Note: the PDK is modified. The flow below ran on ASAP7 with modified .lib files, in which the cells' delays, pin capacitances and power were randomly rescaled. The results are therefore not those of the original ASAP7. The other PDK files (.lef, .gds, wire RC) are unchanged.

===== config.mk =====
export PLATFORM = asap7
export DESIGN_NAME = debug_reg_dump_flat
export DESIGN_NICKNAME = d
export VERILOG_FILES = /design/src/rtl/debug_reg_dump_if.sv /design/src/rtl/debug_reg_dump.sv /design/src/flat_wrapper.sv
export SDC_FILE = /design/constraint.sdc
export NUM_CORES = 1
export LEC_CHECK = 0
export ABC_CLOCK_PERIOD_IN_PS = 290
export CAP_MARGIN = 20
export CORE_MARGIN = 2.5
export CORE_UTILIZATION = 60
export CORNER = TC
export CTS_CLUSTER_SIZE = 14
export DETAILED_ROUTE_END_ITERATION = 7
export DONT_BUFFER_PORTS = 1
export GPL_ROUTABILITY_DRIVEN = 0
export PLACE_DENSITY = 0.77
export SLEW_MARGIN = 10
export SYNTH_ARGS = -nofsm -noshare
export SYNTH_HDL_FRONTEND = slang
export SYNTH_SLANG_ARGS = --single-unit
export TC_NLDM_LIB_FILES = /design/modified/asap7sc7p5t_AO_RVT_TT_nldm_211120.lib /design/modified/asap7sc7p5t_INVBUF_RVT_TT_nldm_220122.lib /design/modified/asap7sc7p5t_OA_RVT_TT_nldm_211120.lib /design/modified/asap7sc7p5t_SIMPLE_RVT_TT_nldm_211120.lib /design/modified/asap7sc7p5t_SEQ_RVT_TT_nldm_220123.lib

===== constraint.sdc =====
# times in ps, capacitances in fF
create_clock -name i_clk -period 290 [get_ports i_clk]
set_input_delay 14.5 -clock i_clk [delete_from_list [all_inputs] [get_ports i_clk]]
set_output_delay 14.5 -clock i_clk [all_outputs]
set_load 0.5 [all_outputs]

===== src/rtl/debug_reg_dump_if.sv =====
// Byte stream from the register dumper to the debug UART transmitter.
// Valid/ready handshake; a byte moves when tx_valid && tx_ready at a rising edge.
interface debug_reg_dump_if #(
    parameter int unsigned NB_BYTE = 8
);
    logic [NB_BYTE-1:0] tx_data;
    logic               tx_valid;
    logic               tx_ready;

    modport master (output tx_data, output tx_valid, input tx_ready);
    modport slave  (input tx_data, input tx_valid, output tx_ready);
endinterface


===== src/rtl/debug_reg_dump.sv =====
// Halts the pipeline, walks the register-file debug port and streams each register LSB byte first.
// Optional DBG_DUMP_CHECKSUM_EN appends one XOR checksum byte after the last register.
module debug_reg_dump #(
    parameter int unsigned NB_DATA = 32,
    parameter int unsigned NB_ADDR = 5,
    parameter int unsigned N_REGS  = 32,
    parameter int unsigned NB_BYTE = 8
) (
    input  logic               i_clk,
    input  logic               i_reset,
    input  logic               i_start,
    output logic               o_halt,
    output logic [NB_ADDR-1:0] o_r_addr,
    input  logic [NB_DATA-1:0] i_r_data,
    debug_reg_dump_if.master   tx,
    output logic               o_busy,
    output logic               o_done
);
    localparam int unsigned N_BYTES = NB_DATA / NB_BYTE;
    localparam int unsigned CNT_W   = (N_BYTES > 1) ? $clog2(N_BYTES) : 1;
    localparam logic [CNT_W-1:0]   LAST_CNT = CNT_W'(N_BYTES - 1);
    localparam logic [NB_ADDR-1:0] LAST_IDX = NB_ADDR'(N_REGS - 1);

    typedef enum logic [2:0] {
        StIdle,
        StFreeze,
        StAddr,
        StCapture,
        StSend,
`ifdef DBG_DUMP_CHECKSUM_EN
        StCheck,
`endif
        StDone
    } state_e;

    state_e             state_q, state_d;
    logic [NB_ADDR-1:0] index_q, index_d;
    logic [NB_ADDR-1:0] addr_q, addr_d;
    logic [CNT_W-1:0]   cnt_q, cnt_d;
    logic [NB_DATA-1:0] shift_q, shift_d;
    logic               valid_q, valid_d;
    logic               halt_q, halt_d;
    logic               busy_q, busy_d;
    logic               done_q, done_d;
    logic               xfer;
`ifdef DBG_DUMP_CHECKSUM_EN
    logic [NB_BYTE-1:0] csum_q, csum_d;
`endif

    assign xfer = valid_q && tx.tx_ready;

    always_comb begin
        state_d = state_q;
        index_d = index_q;
        addr_d  = addr_q;
        cnt_d   = cnt_q;
        shift_d = shift_q;
        valid_d = valid_q;
        halt_d  = halt_q;
        busy_d  = busy_q;
        done_d  = 1'b0;
`ifdef DBG_DUMP_CHECKSUM_EN
        csum_d  = csum_q;
`endif
        unique case (state_q)
            StIdle: begin
                if (i_start) begin
                    state_d = StFreeze;
                    halt_d  = 1'b1;
                    busy_d  = 1'b1;
                    index_d = '0;
                end
            end
            StFreeze: begin
                // One idle cycle lets any in-flight write-back be blocked by the halt.
                state_d = StAddr;
`ifdef DBG_DUMP_CHECKSUM_EN
                csum_d  = '0;
`endif
            end
            StAddr: begin
                addr_d  = index_q;
                state_d = StCapture;
            end
            StCapture: begin
                shift_d = i_r_data;
                cnt_d   = '0;
                valid_d = 1'b1;
                state_d = StSend;
            end
            StSend: begin
                if (xfer) begin
                    shift_d = shift_q >> NB_BYTE;
                    cnt_d   = cnt_q + 1'b1;
`ifdef DBG_DUMP_CHECKSUM_EN
                    csum_d  = csum_q ^ shift_q[NB_BYTE-1:0];
`endif
                    if (cnt_q == LAST_CNT) begin
                        valid_d = 1'b0;
                        if (index_q == LAST_IDX) begin
`ifdef DBG_DUMP_CHECKSUM_EN
                            valid_d = 1'b1;
                            shift_d = NB_DATA'(csum_q ^ shift_q[NB_BYTE-1:0]);
                            state_d = StCheck;
`else
                            state_d = StDone;
`endif
                        end else begin
                            index_d = index_q + 1'b1;
                            state_d = StAddr;
                        end
                    end
                end
            end
`ifdef DBG_DUMP_CHECKSUM_EN
            StCheck: begin
                if (xfer) begin
                    valid_d = 1'b0;
                    state_d = StDone;
                end
            end
`endif
            StDone: begin
                done_d  = 1'b1;
                halt_d  = 1'b0;
                busy_d  = 1'b0;
                state_d = StIdle;
            end
            default: state_d = StIdle;
        endcase
    end

    always_ff @(posedge i_clk) begin
        if (i_reset) begin
            state_q <= StIdle;
            index_q <= '0;
            addr_q  <= '0;
            cnt_q   <= '0;
            shift_q <= '0;
            valid_q <= 1'b0;
            halt_q  <= 1'b0;
            busy_q  <= 1'b0;
            done_q  <= 1'b0;
`ifdef DBG_DUMP_CHECKSUM_EN
            csum_q  <= '0;
`endif
        end else begin
            state_q <= state_d;
            index_q <= index_d;
            addr_q  <= addr_d;
            cnt_q   <= cnt_d;
            shift_q <= shift_d;
            valid_q <= valid_d;
            halt_q  <= halt_d;
            busy_q  <= busy_d;
            done_q  <= done_d;
`ifdef DBG_DUMP_CHECKSUM_EN
            csum_q  <= csum_d;
`endif
        end
    end

    assign o_halt      = halt_q;
    assign o_busy      = busy_q;
    assign o_done      = done_q;
    assign o_r_addr    = addr_q;
    assign tx.tx_valid = valid_q;
    assign tx.tx_data  = shift_q[NB_BYTE-1:0];
endmodule


===== src/flat_wrapper.sv =====
// flat-port wrapper written by rule: the top's interface ports become plain ports
module debug_reg_dump_flat 
#(
    parameter int unsigned NB_DATA = 32,
    parameter int unsigned NB_ADDR = 5,
    parameter int unsigned N_REGS  = 32,
    parameter int unsigned NB_BYTE = 8
)
  (i_clk, i_reset, i_start, o_halt, o_r_addr, i_r_data, o_busy, o_done, tx_tx_data, tx_tx_valid, tx_tx_ready);
  debug_reg_dump_if #(.NB_BYTE(NB_BYTE)) tx_i ();
  input  logic i_clk;
  input  logic i_reset;
  input  logic i_start;
  output logic o_halt;
  output logic [NB_ADDR-1:0] o_r_addr;
  input  logic [NB_DATA-1:0] i_r_data;
  output logic o_busy;
  output logic o_done;
  output wire logic [$bits(tx_i.tx_data)-1:0] tx_tx_data;
  output wire logic [$bits(tx_i.tx_valid)-1:0] tx_tx_valid;
  input wire logic [$bits(tx_i.tx_ready)-1:0] tx_tx_ready;
  assign tx_tx_data = tx_i.tx_data;
  assign tx_tx_valid = tx_i.tx_valid;
  assign tx_i.tx_ready = tx_tx_ready;
  debug_reg_dump #(.NB_DATA(NB_DATA), .NB_ADDR(NB_ADDR), .N_REGS(N_REGS), .NB_BYTE(NB_BYTE)) u_core (.i_clk(i_clk), .i_reset(i_reset), .i_start(i_start), .o_halt(o_halt), .o_r_addr(o_r_addr), .i_r_data(i_r_data), .tx(tx_i), .o_busy(o_busy), .o_done(o_done));
endmodule

===== asap7_excerpts/config.mk =====
# Excerpt of asap7/config.mk
# The design's config.mk overrides what is set with ?=.
export DONT_USE_CELLS          = *x1p*_ASAP7* *xp*_ASAP7*
export DONT_USE_CELLS          += SDF* ICG*
export IO_PLACER_H             ?= M4
export IO_PLACER_V             ?= M5
export MIN_ROUTING_LAYER       ?= M2
export MIN_CLK_ROUTING_LAYER   ?= M4
export MAX_ROUTING_LAYER       ?= M7

===== asap7_excerpts/tech.lef =====
# Excerpt of asap7/lef/asap7_tech_1x_201209.lef
LAYER M2
  TYPE ROUTING ;
  DIRECTION HORIZONTAL ;
  WIDTH 0.018 ;
  PITCH 0.045 0.036 ;
END M2
LAYER M3
  TYPE ROUTING ;
  DIRECTION VERTICAL ;
  PITCH 0.036 ;
  WIDTH 0.018 ;
END M3
LAYER M4
  TYPE ROUTING ;
  DIRECTION HORIZONTAL ;
  PITCH 0.048 ;
  WIDTH 0.024 ;
END M4
LAYER M5
  TYPE ROUTING ;
  DIRECTION VERTICAL ;
  PITCH 0.048 ;
  WIDTH 0.024 ;
END M5
LAYER M6
  TYPE ROUTING ;
  DIRECTION HORIZONTAL ;
  PITCH 0.064 ;
  WIDTH 0.032 ;
END M6
LAYER M7
  TYPE ROUTING ;
  DIRECTION VERTICAL ;
  PITCH 0.064 ;
  WIDTH 0.032 ;
  TYPE ROUTING ;
  DIRECTION VERTICAL ;
END M7
# Excerpt of asap7/lef/asap7sc7p5t_28_R_1x_220121a.lef
SITE asap7sc7p5t
  CLASS CORE ;
  SIZE 0.054 BY 0.270 ;
END asap7sc7p5t

===== asap7_excerpts/setRC.tcl =====
# Excerpt of asap7/setRC.tcl
# kohm/um and fF/um, for estimates until the routed wires are extracted.
set_layer_rc -layer M2 -resistance 4.62311E-02 -capacitance 1.84542E-01
set_layer_rc -layer M3 -resistance 3.63251E-02 -capacitance 1.53955E-01
set_layer_rc -layer M4 -resistance 2.03083E-02 -capacitance 1.89434E-01
set_layer_rc -layer M5 -resistance 1.93005E-02 -capacitance 1.71593E-01
set_layer_rc -layer M6 -resistance 1.18619E-02 -capacitance 1.76146E-01
set_layer_rc -layer M7 -resistance 1.25311E-02 -capacitance 1.47030E-01
set_wire_rc -signal -resistance 3.23151E-02 -capacitance 1.73323E-01
set_wire_rc -clock -resistance 5.13971E-02 -capacitance 1.44549E-01

===== asap7_excerpts/modified/cells.lib =====
/* modified .lib: these are not the original PDK's values */
/* An excerpt, not the whole library; the values are the modified ones that the flow read. It holds,
   for a selection of cell families, the type with the most total area after synthesis (run 1). It
   also covers part of the worst setup path after layout (run 1). Delay tables are given for some
   arcs of that path, cut to the rows and columns near its slews and loads. Of an arc's conditions,
   only those that set its delay on the path are kept. Further tables are examples, with their first
   few index points only. All files have the units and conditions of the first. Everything else is
   left out. */
/* /design/modified/asap7sc7p5t_AO_RVT_TT_nldm_211120.lib (modified) */
library (asap7sc7p5t_AO_RVT_TT_nldm_211120) {
  delay_model : table_lookup;
  capacitive_load_unit (1,ff);
  leakage_power_unit : "1pW";
  time_unit : "1ps";
  voltage_unit : "1V";
  nom_voltage : 0.7;
  lu_table_template (delay_template_7x7_x1) {
    variable_1 : input_net_transition;
    variable_2 : total_output_net_capacitance;
  }
  power_lut_template (power_template_7x7_x1) {
    variable_1 : input_transition_time;
    variable_2 : total_output_net_capacitance;
  }
  cell (AOI211x1_ASAP7_75t_R) {
    area : 0.17496;
    leakage_power () {
      value : 84.4768;
    }
    pin (Y) {
      direction : output;
      function : "(!A1 * !B * !C) + (!A2 * !B * !C)";
      max_capacitance : 46.08;
      timing () {
        related_pin : "A1";
        timing_sense : negative_unate;
        timing_type : combinational;
        cell_rise (delay_template_7x7_x1) {
          index_1 ("5, 10, 20");
          index_2 ("0.72, 1.44");
          values ( \
            "11.558, 15.2088", \
            "12.6916, 16.3523", \
            "14.5772, 18.2822" \
          );
        }
      }
      internal_power () {
        related_pin : "C";
        when : "(!A1 * !A2 * !B)";
        rise_power (power_template_7x7_x1) {
          index_1 ("5, 10, 20");
          index_2 ("0.72, 1.44");
          values ( \
            "0.160506, 0.162613", \
            "0.156581, 0.158613", \
            "0.153332, 0.155524" \
          );
        }
      }
    }
    pin (A1) {
      direction : input;
      capacitance : 1.05954;
    }
    pin (A2) {
      direction : input;
      capacitance : 1.16752;
    }
    pin (B) {
      direction : input;
      capacitance : 1.13607;
    }
    pin (C) {
      direction : input;
      capacitance : 1.24381;
    }
  }
}
/* /design/modified/asap7sc7p5t_INVBUF_RVT_TT_nldm_220122.lib (modified) */
library (asap7sc7p5t_INVBUF_RVT_TT_nldm_211120) {
  lu_table_template (delay_template_7x7_x1) {
    variable_1 : input_net_transition;
    variable_2 : total_output_net_capacitance;
  }
  cell (BUFx2_ASAP7_75t_R) {
    area : 0.0729;
    leakage_power () {
      value : 125.512;
    }
    pin (Y) {
      direction : output;
      function : "A";
      max_capacitance : 92.16;
    }
    pin (A) {
      direction : input;
      capacitance : 0.68922;
    }
  }
  cell (BUFx3_ASAP7_75t_R) {
    area : 0.08748;
    pin (Y) {
      direction : output;
      function : "A";
      max_capacitance : 92.16;
      timing () {
        related_pin : "A";
        timing_sense : positive_unate;
        timing_type : combinational;
        cell_fall (delay_template_7x7_x1) {
          index_1 ("10, 20, 40");
          index_2 ("5.76, 11.52, 23.04");
          values ( \
            "26.9992, 34.4058, 48.4999", \
            "31.0498, 38.2685, 52.3496", \
            "38.2039, 45.638, 59.5864" \
          );
        }
      }
    }
    pin (A) {
      direction : input;
      capacitance : 0.812171;
    }
  }
  cell (INVx1_ASAP7_75t_R) {
    area : 0.04374;
    leakage_power () {
      value : 60.879;
    }
    pin (Y) {
      direction : output;
      function : "!A";
      max_capacitance : 46.08;
      timing () {
        related_pin : "A";
        timing_sense : negative_unate;
        timing_type : combinational;
        cell_fall (delay_template_7x7_x1) {
          index_1 ("20, 40, 80");
          index_2 ("0.72, 1.44, 2.88");
          values ( \
            "10.8135, 14.3105, 19.6898", \
            "14.1978, 19.0702, 26.304", \
            "18.5725, 25.3782, 35.5204" \
          );
        }
      }
    }
    pin (A) {
      direction : input;
      capacitance : 0.719116;
    }
  }
}
/* /design/modified/asap7sc7p5t_OA_RVT_TT_nldm_211120.lib (modified) */
library (asap7sc7p5t_OA_RVT_TT_nldm_211120) {
  lu_table_template (delay_template_7x7_x1) {
    variable_1 : input_net_transition;
    variable_2 : total_output_net_capacitance;
  }
  power_lut_template (power_template_7x7_x1) {
    variable_1 : input_transition_time;
    variable_2 : total_output_net_capacitance;
  }
  cell (OA211x2_ASAP7_75t_R) {
    area : 0.11664;
    leakage_power () {
      value : 239.253;
    }
    pin (Y) {
      direction : output;
      function : "(A1 * B * C) + (A2 * B * C)";
      max_capacitance : 92.16;
      internal_power () {
        related_pin : "C";
        when : "(!A1 * A2 * B)";
        rise_power (power_template_7x7_x1) {
          index_1 ("5, 10");
          index_2 ("1.44, 2.88, 5.76");
          values ( \
            "0.153259, 0.158293, 0.164725", \
            "0.151654, 0.156801, 0.163675" \
          );
        }
      }
    }
    pin (A1) {
      direction : input;
      capacitance : 0.536901;
    }
    pin (A2) {
      direction : input;
      capacitance : 0.568599;
    }
    pin (B) {
      direction : input;
      capacitance : 0.433193;
    }
    pin (C) {
      direction : input;
      capacitance : 0.444899;
    }
  }
  cell (OAI22x1_ASAP7_75t_R) {
    area : 0.1458;
    pin (Y) {
      direction : output;
      function : "(!A1 * !A2) + (!B1 * !B2)";
      max_capacitance : 46.08;
      timing () {
        related_pin : "A2";
        timing_sense : negative_unate;
        timing_type : combinational;
        when : "(!A1 * B1 * !B2)";
        cell_rise (delay_template_7x7_x1) {
          index_1 ("20, 40");
          index_2 ("0.72, 1.44, 2.88");
          values ( \
            "10.7193, 13.0206, 17.2653", \
            "13.7533, 16.8796, 22.0407" \
          );
        }
      }
    }
    pin (A1) {
      direction : input;
      capacitance : 1.1773;
    }
    pin (A2) {
      direction : input;
      capacitance : 1.32902;
    }
    pin (B1) {
      direction : input;
      capacitance : 1.07662;
    }
    pin (B2) {
      direction : input;
      capacitance : 1.23397;
    }
  }
}
/* /design/modified/asap7sc7p5t_SIMPLE_RVT_TT_nldm_211120.lib (modified) */
library (asap7sc7p5t_SIMPLE_RVT_TT_nldm_211120) {
  lu_table_template (delay_template_7x7_x1) {
    variable_1 : input_net_transition;
    variable_2 : total_output_net_capacitance;
  }
  cell (AND2x2_ASAP7_75t_R) {
    area : 0.08748;
    leakage_power () {
      value : 133.31;
    }
    pin (Y) {
      direction : output;
      function : "(A * B)";
      max_capacitance : 92.16;
      timing () {
        related_pin : "B";
        timing_sense : positive_unate;
        timing_type : combinational;
        cell_rise (delay_template_7x7_x1) {
          index_1 ("5, 10, 20");
          index_2 ("1.44, 2.88");
          values ( \
            "24.2342, 28.7496", \
            "26.3025, 30.8093", \
            "30.1126, 34.5861" \
          );
        }
      }
    }
    pin (A) {
      direction : input;
      capacitance : 0.478493;
    }
    pin (B) {
      direction : input;
      capacitance : 0.521059;
    }
  }
  cell (NAND2x1_ASAP7_75t_R) {
    area : 0.08748;
    leakage_power () {
      value : 84.849;
    }
    pin (Y) {
      direction : output;
      function : "(!A) + (!B)";
      max_capacitance : 46.08;
      timing () {
        related_pin : "A";
        timing_sense : negative_unate;
        timing_type : combinational;
        cell_rise (delay_template_7x7_x1) {
          index_1 ("5, 10, 20");
          index_2 ("0.72, 1.44, 2.88");
          values ( \
            "7.26397, 9.33891, 13.386", \
            "8.46475, 10.6078, 14.6413", \
            "11.0255, 13.1281, 17.2117" \
          );
        }
      }
    }
    pin (A) {
      direction : input;
      capacitance : 0.970379;
    }
    pin (B) {
      direction : input;
      capacitance : 0.970524;
    }
  }
  cell (NOR2x1_ASAP7_75t_R) {
    area : 0.08748;
    leakage_power () {
      value : 81.2422;
    }
    pin (Y) {
      direction : output;
      function : "(!A * !B)";
      max_capacitance : 46.08;
      timing () {
        related_pin : "A";
        timing_sense : negative_unate;
        timing_type : combinational;
        cell_rise (delay_template_7x7_x1) {
          index_1 ("5, 10");
          index_2 ("0.72, 1.44, 2.88");
          values ( \
            "7.59685, 9.89336, 14.4175", \
            "8.8276, 11.1422, 15.6899" \
          );
        }
      }
    }
    pin (A) {
      direction : input;
      capacitance : 1.42193;
    }
    pin (B) {
      direction : input;
      capacitance : 1.4444;
    }
  }
  cell (OR3x2_ASAP7_75t_R) {
    area : 0.10206;
    pin (Y) {
      direction : output;
      function : "(A) + (B) + (C)";
      max_capacitance : 92.16;
      timing () {
        related_pin : "C";
        timing_sense : positive_unate;
        timing_type : combinational;
        cell_fall (delay_template_7x7_x1) {
          index_1 ("20, 40");
          index_2 ("2.88, 5.76");
          values ( \
            "55.4768, 64.161", \
            "60.5606, 69.2243" \
          );
        }
      }
    }
    pin (A) {
      direction : input;
      capacitance : 0.626948;
    }
    pin (B) {
      direction : input;
      capacitance : 0.584179;
    }
    pin (C) {
      direction : input;
      capacitance : 0.615298;
    }
  }
  cell (OR4x1_ASAP7_75t_R) {
    area : 0.10206;
    leakage_power () {
      value : 156.335;
    }
    pin (Y) {
      direction : output;
      function : "(A) + (B) + (C) + (D)";
      max_capacitance : 46.08;
    }
    pin (A) {
      direction : input;
      capacitance : 0.631946;
    }
    pin (B) {
      direction : input;
      capacitance : 0.584966;
    }
    pin (C) {
      direction : input;
      capacitance : 0.580644;
    }
    pin (D) {
      direction : input;
      capacitance : 0.601266;
    }
  }
  cell (XOR2x2_ASAP7_75t_R) {
    area : 0.16038;
    leakage_power () {
      value : 284.761;
    }
    pin (Y) {
      direction : output;
      function : "(A * !B) + (!A * B)";
      max_capacitance : 92.16;
      timing () {
        related_pin : "A";
        timing_sense : positive_unate;
        timing_type : combinational;
        when : "!B";
        cell_rise (delay_template_7x7_x1) {
          index_1 ("5, 10");
          index_2 ("1.44, 2.88, 5.76");
          values ( \
            "20.6056, 24.1002, 30.0894", \
            "21.6847, 25.1769, 31.166" \
          );
        }
      }
    }
    pin (A) {
      direction : input;
      capacitance : 1.08659;
    }
    pin (B) {
      direction : input;
      capacitance : 1.147;
    }
  }
}
/* /design/modified/asap7sc7p5t_SEQ_RVT_TT_nldm_220123.lib (modified) */
library (asap7sc7p5t_SEQ_RVT_TT_nldm_220123) {
  lu_table_template (delay_template_7x7) {
    variable_1 : input_net_transition;
    variable_2 : total_output_net_capacitance;
  }
  power_lut_template (passive_power_template_7x1) {
    variable_1 : input_transition_time;
  }
  cell (DFFHQNx1_ASAP7_75t_R) {
    area : 0.2916;
    leakage_power () {
      value : 362.984;
    }
    pin (QN) {
      direction : output;
      function : "IQN";
      max_capacitance : 46.08;
      timing () {
        related_pin : "CLK";
        timing_sense : non_unate;
        timing_type : rising_edge;
        cell_rise (delay_template_7x7) {
          index_1 ("20, 40, 80");
          index_2 ("2.88, 5.76");
          values ( \
            "69.2147, 83.453", \
            "75.002, 89.2358", \
            "82.9552, 97.1937" \
          );
        }
      }
    }
    pin (CLK) {
      direction : input;
      capacitance : 0.569683;
      internal_power () {
        when : "(!D * !QN)";
        fall_power (passive_power_template_7x1) {
          index_1 ("5, 10, 20");
          values ( \
            "0.384471, 0.382171, 0.378219" \
          );
        }
      }
    }
    pin (D) {
      direction : input;
      capacitance : 0.670586;
    }
    ff (IQN,IQNN) {
      clocked_on : "CLK";
      next_state : "!D";
    }
  }
}

(results with the modified .lib)
* Word-level counts from Yosys, hierarchy flattened
Cells that the tools add are included. Widths: inputs -> output; s select.
Storage, ports and cells: logic and storage cells 51, input bits 36, bits in registers 50
Operators by class: reductions and logical operators 10, $add $sub $neg 2, eq/ne operators 11, multiplexer cells 20
Operators with widths (count):
- $pmux 32 s2 | 1
- $mux 32 | 1
- $mux 5 | 4
- $pmux 3 s5 | 1
- $mux 3 | 4
- $pmux 5 s2 | 1
- $eq 3x2->1 const B | 2
- $eq 3x3->1 const B | 2
- $reduce_and 3->1 | 2
- $reduce_bool 2->1 | 3
- $add 5x1->5 const B | 1
- $eq 5x5->1 const B | 1
- $reduce_and 5->1 | 1
- $mux 1 | 4
- $ne 2x1->1 const B | 2
- $ne 2x2->1 const B | 2
- $pmux 1 s2 | 2
- $pmux 2 s2 | 1
- $reduce_and 2->1 | 2
- $eq 3x1->1 const B | 1
- $logic_not 3->1 | 1
- $add 2x1->2 const B | 1
- $eq 2x2->1 const B | 1
- $mux 2 | 1
- $logic_and 1x1->1 | 1

* Depth between registers and ports, before layout
Gate-level depths: netlist (run 1).
word-level depth 5, mapped depth 7, gate-level depth less buffers 5

* Worst setup path before layout (run 1)
OpenSTA, ideal clock, no wires.
path kind flip-flop to flip-flop, start point register u_core.state_q[1], end point register u_core.shift_q[4], buffers on the path 2, arrival time 254.0 ps, path slack 14.2 ps, stages on the path, launching flop included 7, period minus slack after synthesis 275.8 ps, required time 268.1 ps, cell sequence DFFHQNx1 > NAND2x2 > OR4x1 > AND2x4 > BUFx6f > BUFx12f > AOI211x1
On the way: longest elaborated chain between the ends 3, elaborated cells on any way between the ends 6, those cells by class eq/ne (3); mux (1); reduce/logical (2)
RTL lines:
- start: declaration | line debug_reg_dump.sv:36 | state_e state_q, state_d;
- start signal: assignment | line debug_reg_dump.sv:135 | state_q <= StIdle;
- start signal: assignment | line debug_reg_dump.sv:148 | state_q <= state_d;
- $eq 3x3->1 / $eq 3x2->1 (equally long branches) | line debug_reg_dump.sv:65 | unique case (state_q)
- $ne 2x1->1 (no line) / $reduce_bool 2->1 (equally long branches)
- $reduce_and 2->1 (no line)
- end signal: assignment | line debug_reg_dump.sv:152 | shift_q <= shift_d;
- end: declaration | line debug_reg_dump.sv:40 | logic [NB_DATA-1:0] shift_q, shift_d;
Several ways; a longest one is shown, not always the timed one. A chain may end at the register's enable or synchronous reset.

* Worst setup path in the final report (run 1)
start point register u_core.state_q[2], end point register u_core.shift_q[30]
The elaborated chain is that of the path after synthesis.

* Use of the excerpt's cells after synthesis (run 1)
Cells by type:
- DFFHQNx1 | count 50, area 14.580 um^2
- AOI211x1 | count 25, area 4.374 um^2
- OA211x2 | count 32, area 3.732 um^2
- NAND2x1 | count 30, area 2.624 um^2
- INVx1 | count 34, area 1.487 um^2
- BUFx2 | count 20, area 1.458 um^2
- OAI22x1 | count 8, area 1.166 um^2
- AND2x2 | count 9, area 0.787 um^2
- NOR2x1 | count 6, area 0.525 um^2
- BUFx3 | count 5, area 0.437 um^2
- OR4x1 | count 4, area 0.408 um^2
- XOR2x2 | count 1, area 0.160 um^2
- OR3x2 | count 1, area 0.102 um^2
- other types (13) | count 42, area 4.666 um^2
- all cells | count 267, area 36.508 um^2

* Worst setup path after layout (run 1), arc by arc
With extracted wires. A load is pins plus wire; the timer also models wire resistance, so a delay can differ from the table's value at that load.
Start of the path: path kind flip-flop to flip-flop, launch clock arrival 68.1 ps
Arcs:
- DFFHQNx1 | timing arc CLK to QN, transitions rise to rise, wire delay to the input 0.0 ps, input transition 54.4 ps, fanout 4, load capacitance 3.30 fF, arc delay 79.9 ps, output arrival 147.9 ps
- INVx1 | timing arc A to Y, transitions rise to fall, wire delay to the input 0.1 ps, input transition 44.0 ps, fanout 2, load capacitance 1.36 fF, arc delay 19.1 ps, output arrival 167.2 ps
- OR3x2 | timing arc C to Y, transitions fall to fall, wire delay to the input 0.1 ps, input transition 21.1 ps, fanout 5, load capacitance 5.31 fF, arc delay 62.8 ps, output arrival 230.1 ps
- BUFx3 | timing arc A to Y, transitions fall to fall, wire delay to the input 0.5 ps, input transition 38.1 ps, fanout 8, load capacitance 12.22 fF, arc delay 44.8 ps, output arrival 275.4 ps
- OAI22x1 | timing arc A2 to Y, transitions fall to rise, wire delay to the input 2.2 ps, input transition 38.5 ps, fanout 1, load capacitance 0.83 fF, arc delay 14.0 ps, output arrival 291.6 ps
- BUFx2 | timing arc A to Y, transitions rise to rise, wire delay to the input 0.1 ps, input transition 18.4 ps, fanout 1, load capacitance 0.94 fF, arc delay 22.8 ps, output arrival 314.5 ps
- AND2x2 | timing arc B to Y, transitions rise to rise, wire delay to the input 0.1 ps, input transition 9.6 ps, fanout 1, load capacitance 0.71 fF, arc delay 23.8 ps, output arrival 338.4 ps
At the end point: arrival time 338.5 ps, required time 347.9 ps, path slack 9.4 ps

(results with the modified .lib)
==> impl_metrics.csv, run 1 <==
group,metric,value,unit
run_status,status,"completed",
setup_path,worstSetupEndpointType,"register",
pwr,intPower,208,uW
pwr,ir_drop,2580,uV
cells_and_area,n_fill_cell,236,
synth,ys_types,26,
synth,synth_xor_area_share,0.439,%
grt,grt_pass1_vias,2628,
clock_network,cts_sinks,50,
synth,synthAdderAreaFrac,0,%
sta,fmax,3560,MHz
synth,synth_warnings,1,
die,die_area,164,um^2
hold_path,holdPathStages,6,
place,placed_area,37.4,um^2
synth,synth_comb_area_leader,"compound AO/OA/AOI/OAI gates",
pwr,pwr-share-seq,46.7,%
pwr,pwr-share-comb,26.1,%
grt,grt_first_pass_wirelength,1270,um
setup_path,worstPathArrival,338,ps
detailed_routing,avgViaCountPerCell,6.42,
synth,netlist_area,36.5,um^2
synth,synthSimpleGateAreaFrac,16.3,%
detailed_routing,vias,2708,
hold_path,hold_path.class,"in2reg",
pwr,pwr-share-clk,27.2,%
clock_network,clock-root-buffer,"BUFx2",
synth,synth.most_common_cell,"DFFHQNx1",
cells_and_area,n_antenna_cell,0,
clock_network,clock_path_buffers,2,
synth,synth_top_cell_by_area,"DFFHQNx1",
detailed_routing,wl_m4,86,um
sta,fin_crit,281,ps
grt,grt_overflow,0,
clock_network,clk_latency,69,ps
sta,finClkSkew,7.40,ps
sta,slew_violations,0,
job,cap_violations,0,
detailed_routing,drc,0,
grt,grt_max_degree,31,
setup_path,rr_worst_depth,6,
cells_and_area,finish.instance_area,45.5,um^2
place,io_buffers,0,
cells_and_area,multi_input_comb_area,17.8,um^2
synth,ys_seq_area_share,39.9,%
die,io_pins,53,
die,rows,28,
sta,timing.hold.ws,9.29,ps
sta,tightest_slew,231,ps
pwr,switching_power,129,uW
detailed_routing,first_pass_iters,4,
setup_path,path_max_fanout,8,
setup_path,crit_family,"buffers and inverters",
detailed_routing,drt-initial-drc-count,98,
sta,period_share,96.7,%
sta,slew_headroom,27.9,%
detailed_routing,wl_m2,286,um
detailed_routing,wl_per_cell,1.89,um
sta,tns,0,ps
setup_path,worstPathBufferInverterCount,3,
synth,syn_avg_cell_area,0.137,um^2
setup_path,path_class,"reg2reg",
die,fp.dieW,12.8,um
detailed_routing,finalWirelength,797,um
pwr,p_leak,51.6,nW
cells_and_area,register_area,14.6,um^2
setup_path,path_cells,"INVx1 -> OR3x2 -> BUFx3 -> OAI22x1 -> BUFx2 -> AND2x2",
synth,netlist_instances,267,
cells_and_area,areaGrowthSynthToFinish,24.6,%
synth,synthTopCellsByCount,"DFFHQNx1, INVx1, OA211x2",
detailed_routing,wl_m3,389,um
clock_network,cts_made_buffers,5,
sta,rsz0062_at_grt,"false",
synth,synth_ff_type,"DFFHQNx1",
die,die_height,12.8,um
synth,synthTopCellsByArea,"DFFHQNx1, AOI211x1, OA211x2, NAND2x1, INVx1",
setup_path,cpPeakStageDelay,80,ps
setup_path,worstPathRequired,348,ps
die,core,58.4,um^2
setup_path,critPathLaunchType,"register",
sta,hold_violations,0,
synth,synth_compound_area_share,31.9,%
setup_path,crit_cells,6,
clock_network,cts_setup_buffers,0,
synth,synth_top_area_share,39.9,%
pwr,switching_share,38.2,%
place,dpl.hpwl,497,um
synth,async_flop_share,0,%
grt,grt_usage,5.92,%
setup_path,critPathSlowestCell,"DFFHQNx1",
cells_and_area,fin_nets,402,
synth,ys_seq_elements,50,
clock_network,cts_tree,"done",
sta,finalSetupViolations,0,
clock_network,clk_pin_slew_worst_paths,57,ps
detailed_routing,ant_nets,0,
clock_network,htreeDepth,2,
synth,synth_nets,303,
die,start_util,62.5,%
cells_and_area,drive_gt1_share,50.8,%
pwr,cellPowerDensity,7390,nW/um^2
[area by class of cell]
type                       instances  area share [%]
timing repair buffer             121            20.7
multi-input combinational        154            39.2
clock inverter                     1           0.192
clock buffer                       6           0.962
tap                               56            3.59
inverter                          34            3.27
sequential                        50            32.1
[registers in the layout, indices dropped and copies added (netlist names)]
name,count
u_core.state_q,3
u_core.cnt_q,2
u_core.index_q,5
u_core.o_done,1
u_core.tx.tx_valid,1
u_core.shift_q,32
u_core.o_halt,1
u_core.o_r_addr,5
[worst register-to-register path: stages (launching register included)]
cell,delay [ps]
DFFHQNx1,80
INVx1,19
OR3x2,63
BUFx3,45
OAI22x1,16
BUFx2,23
AND2x2,24
[layout by cell type (no fill, tap or decap), drive strengths merged]
cell type and instances:
NAND2 31, OAI21 3, OA21 11, AND4 4
AND2 10, XOR2 1, AND3 3, OR2 2
OA211 32, OAI22 8, DFFHQN 50, AO22 1
OR3 5, BUF 127, AOI211 25, AO21 6
AOI21 2, NOR2 6, OR4 4, INV 35
[power groups by stage]
stage	combinational (mW)	sequential (mW)	clock (mW)
after floorplan	0.0595	0.164	0
after global placement	0.0606	0.163	0
after detailed placement	0.0612	0.163	0
after CTS	0.0860	0.157	0.0921
after global routing	0.0929	0.158	0.0967
final	0.0878	0.157	0.0914
[worst paths after layout]
path                              to  slack, ps              start
setup / recovery  u_core.shift_q[30]          9  u_core.state_q[2]
hold / removal    u_core.shift_q[17]          9       i_r_data[17]
setup reg to reg  u_core.shift_q[30]          9  u_core.state_q[2]
hold reg to reg    u_core.shift_q[8]         59  u_core.shift_q[8]
[metal layers]
| layer | share of wire (%) | up-vias | GRT usage (%) |
|---|---|---|---|
| M3 | 49 | 149 | 12.2 |
| M1 | - | 1112 | - |
| M6 | 0 | 0 | 0 |
| M4 | 11 | 36 | 2.40 |
| M7 | 0 | - | 0 |
| M5 | 4.1 | 0 | 1.97 |
| M2 | 36 | 1411 | 12.1 |
[per-stage QoR]
stage / util [%] / std cells / worst slack (ps) / power (mW)
4_1_cts: 77.5 / 420 / 6.07 / 0.335
2_1_floorplan: - / 267 / 14.2 / 0.223
3_3_place_gp: 64.0 / 312 / 28.0 / 0.224
6_report: 77.9 / 422 / 9.44 / 0.336
3_5_place_dp: 64.0 / 312 / 23.4 / 0.224
5_1_grt: 77.9 / 422 / 2.54 / 0.347
[timing repair]
| action | CTS | global route |
|---|---|---|
| endpoints found under the hold margin | 49 | 2 |
| setup endpoints to repair | 0 | 3 |
| gates resized for setup | 0 | 1 |
| hold buffers | 101 | 2 |
[cell families after synthesis]
kind of cell	Yosys count
AOI/OAI and AO/OA	88
xor gates and xnor gates	1
buffers and inverters	63
DFF	50
and+or+nand+nor	65
Power figures use the tool's default switching activity.
==> run 2: changes to the inputs <==
--- a/config.mk
+++ b/config.mk
@@ -14,7 +14,8 @@
 export DETAILED_ROUTE_END_ITERATION = 7
 export DONT_BUFFER_PORTS = 1
 export GPL_ROUTABILITY_DRIVEN = 0
-export PLACE_DENSITY = 0.77
+export MAX_ROUTING_LAYER = M5
+export PLACE_DENSITY = 0.8
 export SLEW_MARGIN = 10
 export SYNTH_ARGS = -nofsm -noshare
 export SYNTH_HDL_FRONTEND = slang
(results with the modified .lib)
==> run 2 against run 1 <==
Compared with the run above: wire length shrank 3.0%; via count grew 0.11%; cell area shrank 0.83%.
==> impl_metrics.csv, run 2 (synthesis gave the netlist of run 1 again) <==
group,metric,value,unit
run_status,status,"completed",
cells_and_area,fin_nets,397,
grt,grt_overflow,0,
pwr,p_leak,50.8,nW
detailed_routing,first_pass_iters,4,
detailed_routing,wl_m2,277,um
clock_network,cts_sinks,50,
place,dpl.hpwl,473,um
die,fp.dieW,12.8,um
clock_network,clock_path_buffers,2,
pwr,ir_drop,2290,uV
clock_network,clock-root-buffer,"BUFx2",
place,dp_cells,306,
cells_and_area,drive_gt1_share,50.3,%
setup_path,path_max_fanout,10,
clock_network,clk_latency,68,ps
die,start_util,62.5,%
die,core,58.4,um^2
sta,hold_violations,0,
pwr,cellPowerDensity,7490,nW/um^2
die,die_area,164,um^2
setup_path,worstPathArrival,336,ps
die,die_height,12.8,um
sta,rsz0062_at_grt,"false",
detailed_routing,finalWirelength,773,um
clock_network,htreeDepth,2,
detailed_routing,wl_per_cell,1.85,um
setup_path,r2r_end,"u_core.shift_q[27]",
setup_path,worstPathRequired,347,ps
setup_path,r2r_slack,11,ps
hold_path,holdPathStages,6,
sta,finClkSkew,6.81,ps
setup_path,rr_worst_depth,6,
detailed_routing,avgViaCountPerCell,6.49,
sta,fmax,3590,MHz
detailed_routing,drc,0,
setup_path,path_class,"reg2reg",
hold_path,holdPathEnd,"u_core.shift_q[5]",
grt,grt_pass1_vias,2623,
cells_and_area,n_antenna_cell,0,
cells_and_area,areaGrowthSynthToFinish,23.5,%
detailed_routing,vias,2711,
sta,fin_crit,279,ps
clock_network,cts_tree,"done",
detailed_routing,ant_nets,0,
detailed_routing,drt-initial-drc-count,109,
grt,grt_first_pass_wirelength,1230,um
detailed_routing,wl_m3,370,um
clock_network,cts_made_buffers,5,
grt,grt_usage,7.36,%
cells_and_area,mostFrequentLayoutCells,"BUFx2, DFFHQNx1, INVx1",
sta,slew_violations,0,
die,rows,28,
sta,finalSetupViolations,0,
hold_path,hold_path.class,"in2reg",
place,io_buffers,0,
cells_and_area,largest-register,"u_core.shift_q",
cells_and_area,register_area,14.6,um^2
sta,tns,0,ps
cells_and_area,n_fill_cell,266,
setup_path,critPathLaunchType,"register",
sta,period_share,96.1,%
cells_and_area,fin_cells,418,
cells_and_area,final_common_cell,"BUFx2",
detailed_routing,wl_m4,91,um
grt,grt_max_degree,49,
setup_path,r2r-start,"u_core.state_q[2]",
sta,tightest_slew,228,ps
job,cap_violations,0,
hold_path,hp-start,"i_r_data[5]",
sta,slew_headroom,28.8,%
sta,timing.hold.ws,7.46,ps
clock_network,clk_pin_slew_worst_paths,57,ps
setup_path,worstSetupEndpointType,"register",
cells_and_area,largest_register_ffs,32,
die,io_pins,53,
cells_and_area,multi_input_comb_area,17.8,um^2
## run 2: cell types whose count changed in the layout (fill, tap and decap cells not counted), sizes merged
cell | before | now
BUF | 127 | 123
## run 2: metal layers
metal	track usage (%)	part of all wire (%)
M2	11.7	36
M4	3.02	12
M6	-	0
M3	10.9	48
M7	-	0
M5	2.00	4.3
## run 2: worst max path at each step
stage / cells after the start / slack, ps / from / end
6_report: 6 / 11 / u_core.state_q[2] / u_core.shift_q[27]
5_1_grt: 7 / 2 / u_core.state_q[0] / u_core.shift_q[11]
4_1_cts: 7 / 5 / u_core.state_q[0] / u_core.shift_q[18]
3_5_place_dp: 5 / 24 / u_core.state_q[1] / u_core.cnt_q[1]
3_3_place_gp: 5 / 27 / u_core.state_q[1] / u_core.cnt_q[1]
2_1_floorplan: 6 / 14 / u_core.state_q[1] / u_core.shift_q[4]
## run 2: timing repair
item                                   in CTS  in global routing
gates resized for setup                     0                  1
endpoints found under the hold margin      48                  2
setup endpoints to repair                   0                 14
hold buffers                              101                  2
setup buffers                               0                  1
## run 2: area by class of cell
cell class / count / area share, %
Inverter: 34 / 3.30
Sequential cell: 50 / 32.3
Clock inverter: 1 / 0.162
Timing Repair Buffer: 116 / 19.9
Clock buffer: 7 / 1.13
Tap cell: 56 / 3.62
Multi-Input combinational cell: 154 / 39.5
## run 2: report_power, final
part | internal [mW] | switching, mW
Clock | 0.0203 | 0.0732
Combinational | 0.0402 | 0.0470
Sequential | 0.149 | 0.00821
## run 2: through the flow
| stage | utilization (%) | setup WS, ps | power, mW | instance area, um^2 |
|---|---|---|---|---|
| floorplan | - | 14.2 | 0.223 | 36.5 |
| global placement | 63.1 | 27.1 | 0.222 | 36.8 |
| detailed placement | 63.1 | 23.8 | 0.223 | 36.8 |
| CTS | 76.7 | 4.89 | 0.336 | 44.8 |
| global route | 77.2 | 2.38 | 0.349 | 45.1 |
| finish | 77.2 | 11.2 | 0.338 | 45.1 |
## run 2: critical path: stages, from the launching register on
cell and delay (ps):
DFFHQNx1 80, INVx1 22, OR3x2 58, BUFx3 43, OAI22x1 15, BUFx2 23, AND2x2 24
==> run 3: changes to the inputs <==
--- a/config.mk
+++ b/config.mk
@@ -10,6 +10,7 @@
 export CORE_MARGIN = 2.5
 export CORE_UTILIZATION = 60
 export CORNER = TC
+export CTS_BUF_LIST = BUFx8_ASAP7_75t_R
 export CTS_CLUSTER_SIZE = 14
 export DETAILED_ROUTE_END_ITERATION = 7
 export DONT_BUFFER_PORTS = 1
(results with the modified .lib)
==> run 3 against run 2 <==
Compared with the run above: register-to-register slack is essentially flat; critical endpoint is now u_core.shift_q[1]; sequential share of layout area rose by 1.6 points; largest power group unchanged; cell area down 4.8%; critical path type unchanged; critical path depth up 1; worst hold slack improved by 1.9 ps; clock skew is 3.6 ps lower.
==> impl_metrics.csv, run 3 (synthesis gave the netlist of run 1 again) <==
group,metric,value,unit
setup_path,rr_worst_depth,7,
cells_and_area,n_antenna_cell,0,
sta,period_share,95.8,%
pwr,p_leak,48.9,nW
sta,tightest_slew,222,ps
setup_path,worstPathRequired,343,ps
cells_and_area,largest-register,"u_core.shift_q",
clock_network,cts_tree,"done",
clock_network,htreeDepth,2,
cells_and_area,largest_register_ffs,32,
pwr,cellPowerDensity,8390,nW/um^2
cells_and_area,fin_util,73.6,%
hold_path,holdPathEnd,"u_core.shift_q[7]",
pwr,pwr-share-seq,43.7,%
place,io_buffers,0,
detailed_routing,avgViaCountPerCell,6.65,
setup_path,worstSetupEndpointType,"register",
hold_path,holdPathStages,5,
clock_network,clock_path_buffers,2,
pwr,switching_share,35.3,%
detailed_routing,first_pass_iters,3,
setup_path,r2r-start,"u_core.state_q[1]",
detailed_routing,finalWirelength,709,um
sta,finalSetupViolations,0,
hold_path,hold_path.class,"in2reg",
grt,grt_max_degree,49,
cells_and_area,fin_cells,382,
job,cap_violations,0,
sta,fin_crit,278,ps
detailed_routing,wl_per_cell,1.86,um
setup_path,path_class,"reg2reg",
die,io_pins,53,
grt,grt_overflow,0,
cells_and_area,n_fill_cell,272,
cells_and_area,mostFrequentLayoutCells,"BUFx2, DFFHQNx1, INVx1",
detailed_routing,drt-initial-drc-count,121,
detailed_routing,ant_nets,0,
cells_and_area,drive_gt1_share,44.2,%
place,dp_cells,306,
cells_and_area,areaGrowthSynthToFinish,17.6,%
clock_network,clk_latency,57,ps
detailed_routing,vias,2540,
clock_network,clk_pin_slew_worst_paths,22,ps
die,rows,28,
sta,slew_violations,0,
setup_path,worstPathArrival,331,ps
pwr,ir_drop,3410,uV
setup_path,r2r_end,"u_core.shift_q[1]",
pwr,pwr-share-comb,21.9,%
setup_path,r2r_slack,12,ps
setup_path,critPathLaunchType,"register",
cells_and_area,fin_nets,361,
grt,grt_usage,6.80,%
pwr,pwr-share-clk,34.4,%
place,dpl.hpwl,473,um
hold_path,hp-start,"i_r_data[7]",
setup_path,path_max_fanout,21,
sta,rsz0062_at_grt,"false",
grt,grt_pass1_vias,2389,
die,die_height,12.8,um
sta,fmax,3600,MHz
cells_and_area,final_common_cell,"BUFx2",
sta,slew_headroom,30.6,%
die,fp.dieW,12.8,um
pwr,switching_power,127,uW
pwr,intPower,233,uW
die,die_area,164,um^2
die,core,58.4,um^2
sta,timing.hold.ws,9.34,ps
sta,finClkSkew,3.18,ps
clock_network,cts_made_buffers,5,
clock_network,clock-root-buffer,"BUFx8",
sta,hold_violations,0,
die,start_util,62.5,%
run_status,status,"completed",
grt,grt_first_pass_wirelength,1140,um
clock_network,cts_sinks,50,
detailed_routing,drc,0,
sta,tns,0,ps
[run 3: area by class of cell]
cell class | count | area [um^2] | share of cell area, %
timing repair buffer | 80 | 6.36 | 14.8
multi-input combinational | 154 | 17.8 | 41.6
clock buffer | 5 | 0.875 | 2.04
sequential | 50 | 14.6 | 34.0
inverter | 34 | 1.49 | 3.46
clock inverter | 3 | 0.160 | 0.374
tap | 56 | 1.63 | 3.80
[run 3: power by group through the flow]
stage / clock network, mW / logic [mW] / registers [mW]
after floorplan: 0 / 0.0595 / 0.164
after global placement: 0 / 0.0591 / 0.163
after detailed placement: 0 / 0.0596 / 0.163
after CTS: 0.125 / 0.0783 / 0.157
after global routing: 0.129 / 0.0836 / 0.158
final: 0.124 / 0.0788 / 0.157
[run 3: critical path, cell delays in order (launching register included)]
cell	delay (ps)
DFFHQNx1	73
NAND2x2	16
OR4x1	61
NAND2x1	15
BUFx3	38
OA211x2	27
AOI211x1	9
BUFx2	30
[run 3: what timing repair did]
action,4_1_cts,5_1_grt
setup buffers,0,0
endpoints found under the hold margin,41,0
gates resized for setup,0,2
endpoints found under the setup margin,0,11
hold buffers,68,0
[run 3: metal layers]
layer	track usage (%)	routed length [um]	up-vias
M3	9.35	312	124
M7	-	0	-
M5	2.39	42	0
M1	-	-	1031
M2	11.0	272	1352
M4	2.93	81	33
M6	-	0	0
[run 3: worst max path at each step]
stage	depth (start not counted)	slack (ps)	startpoint	to
finish	7	12	u_core.state_q[1]	u_core.shift_q[1]
global route	7	2	u_core.state_q[1]	u_core.shift_q[1]
CTS	7	13	u_core.state_q[0]	u_core.shift_q[20]
detailed placement	5	24	u_core.state_q[1]	u_core.cnt_q[1]
global placement	5	27	u_core.state_q[1]	u_core.cnt_q[1]
floorplan	6	14	u_core.state_q[1]	u_core.shift_q[4]
[run 3: per-stage QoR]
stage	area, um^2	power (mW)	worst slack, ps
finish	42.9	0.360	12.3
detailed placement	36.8	0.223	23.8
floorplan	36.5	0.223	14.2
CTS	42.8	0.360	12.6
global route	42.9	0.371	1.59
global placement	36.8	0.222	27.1
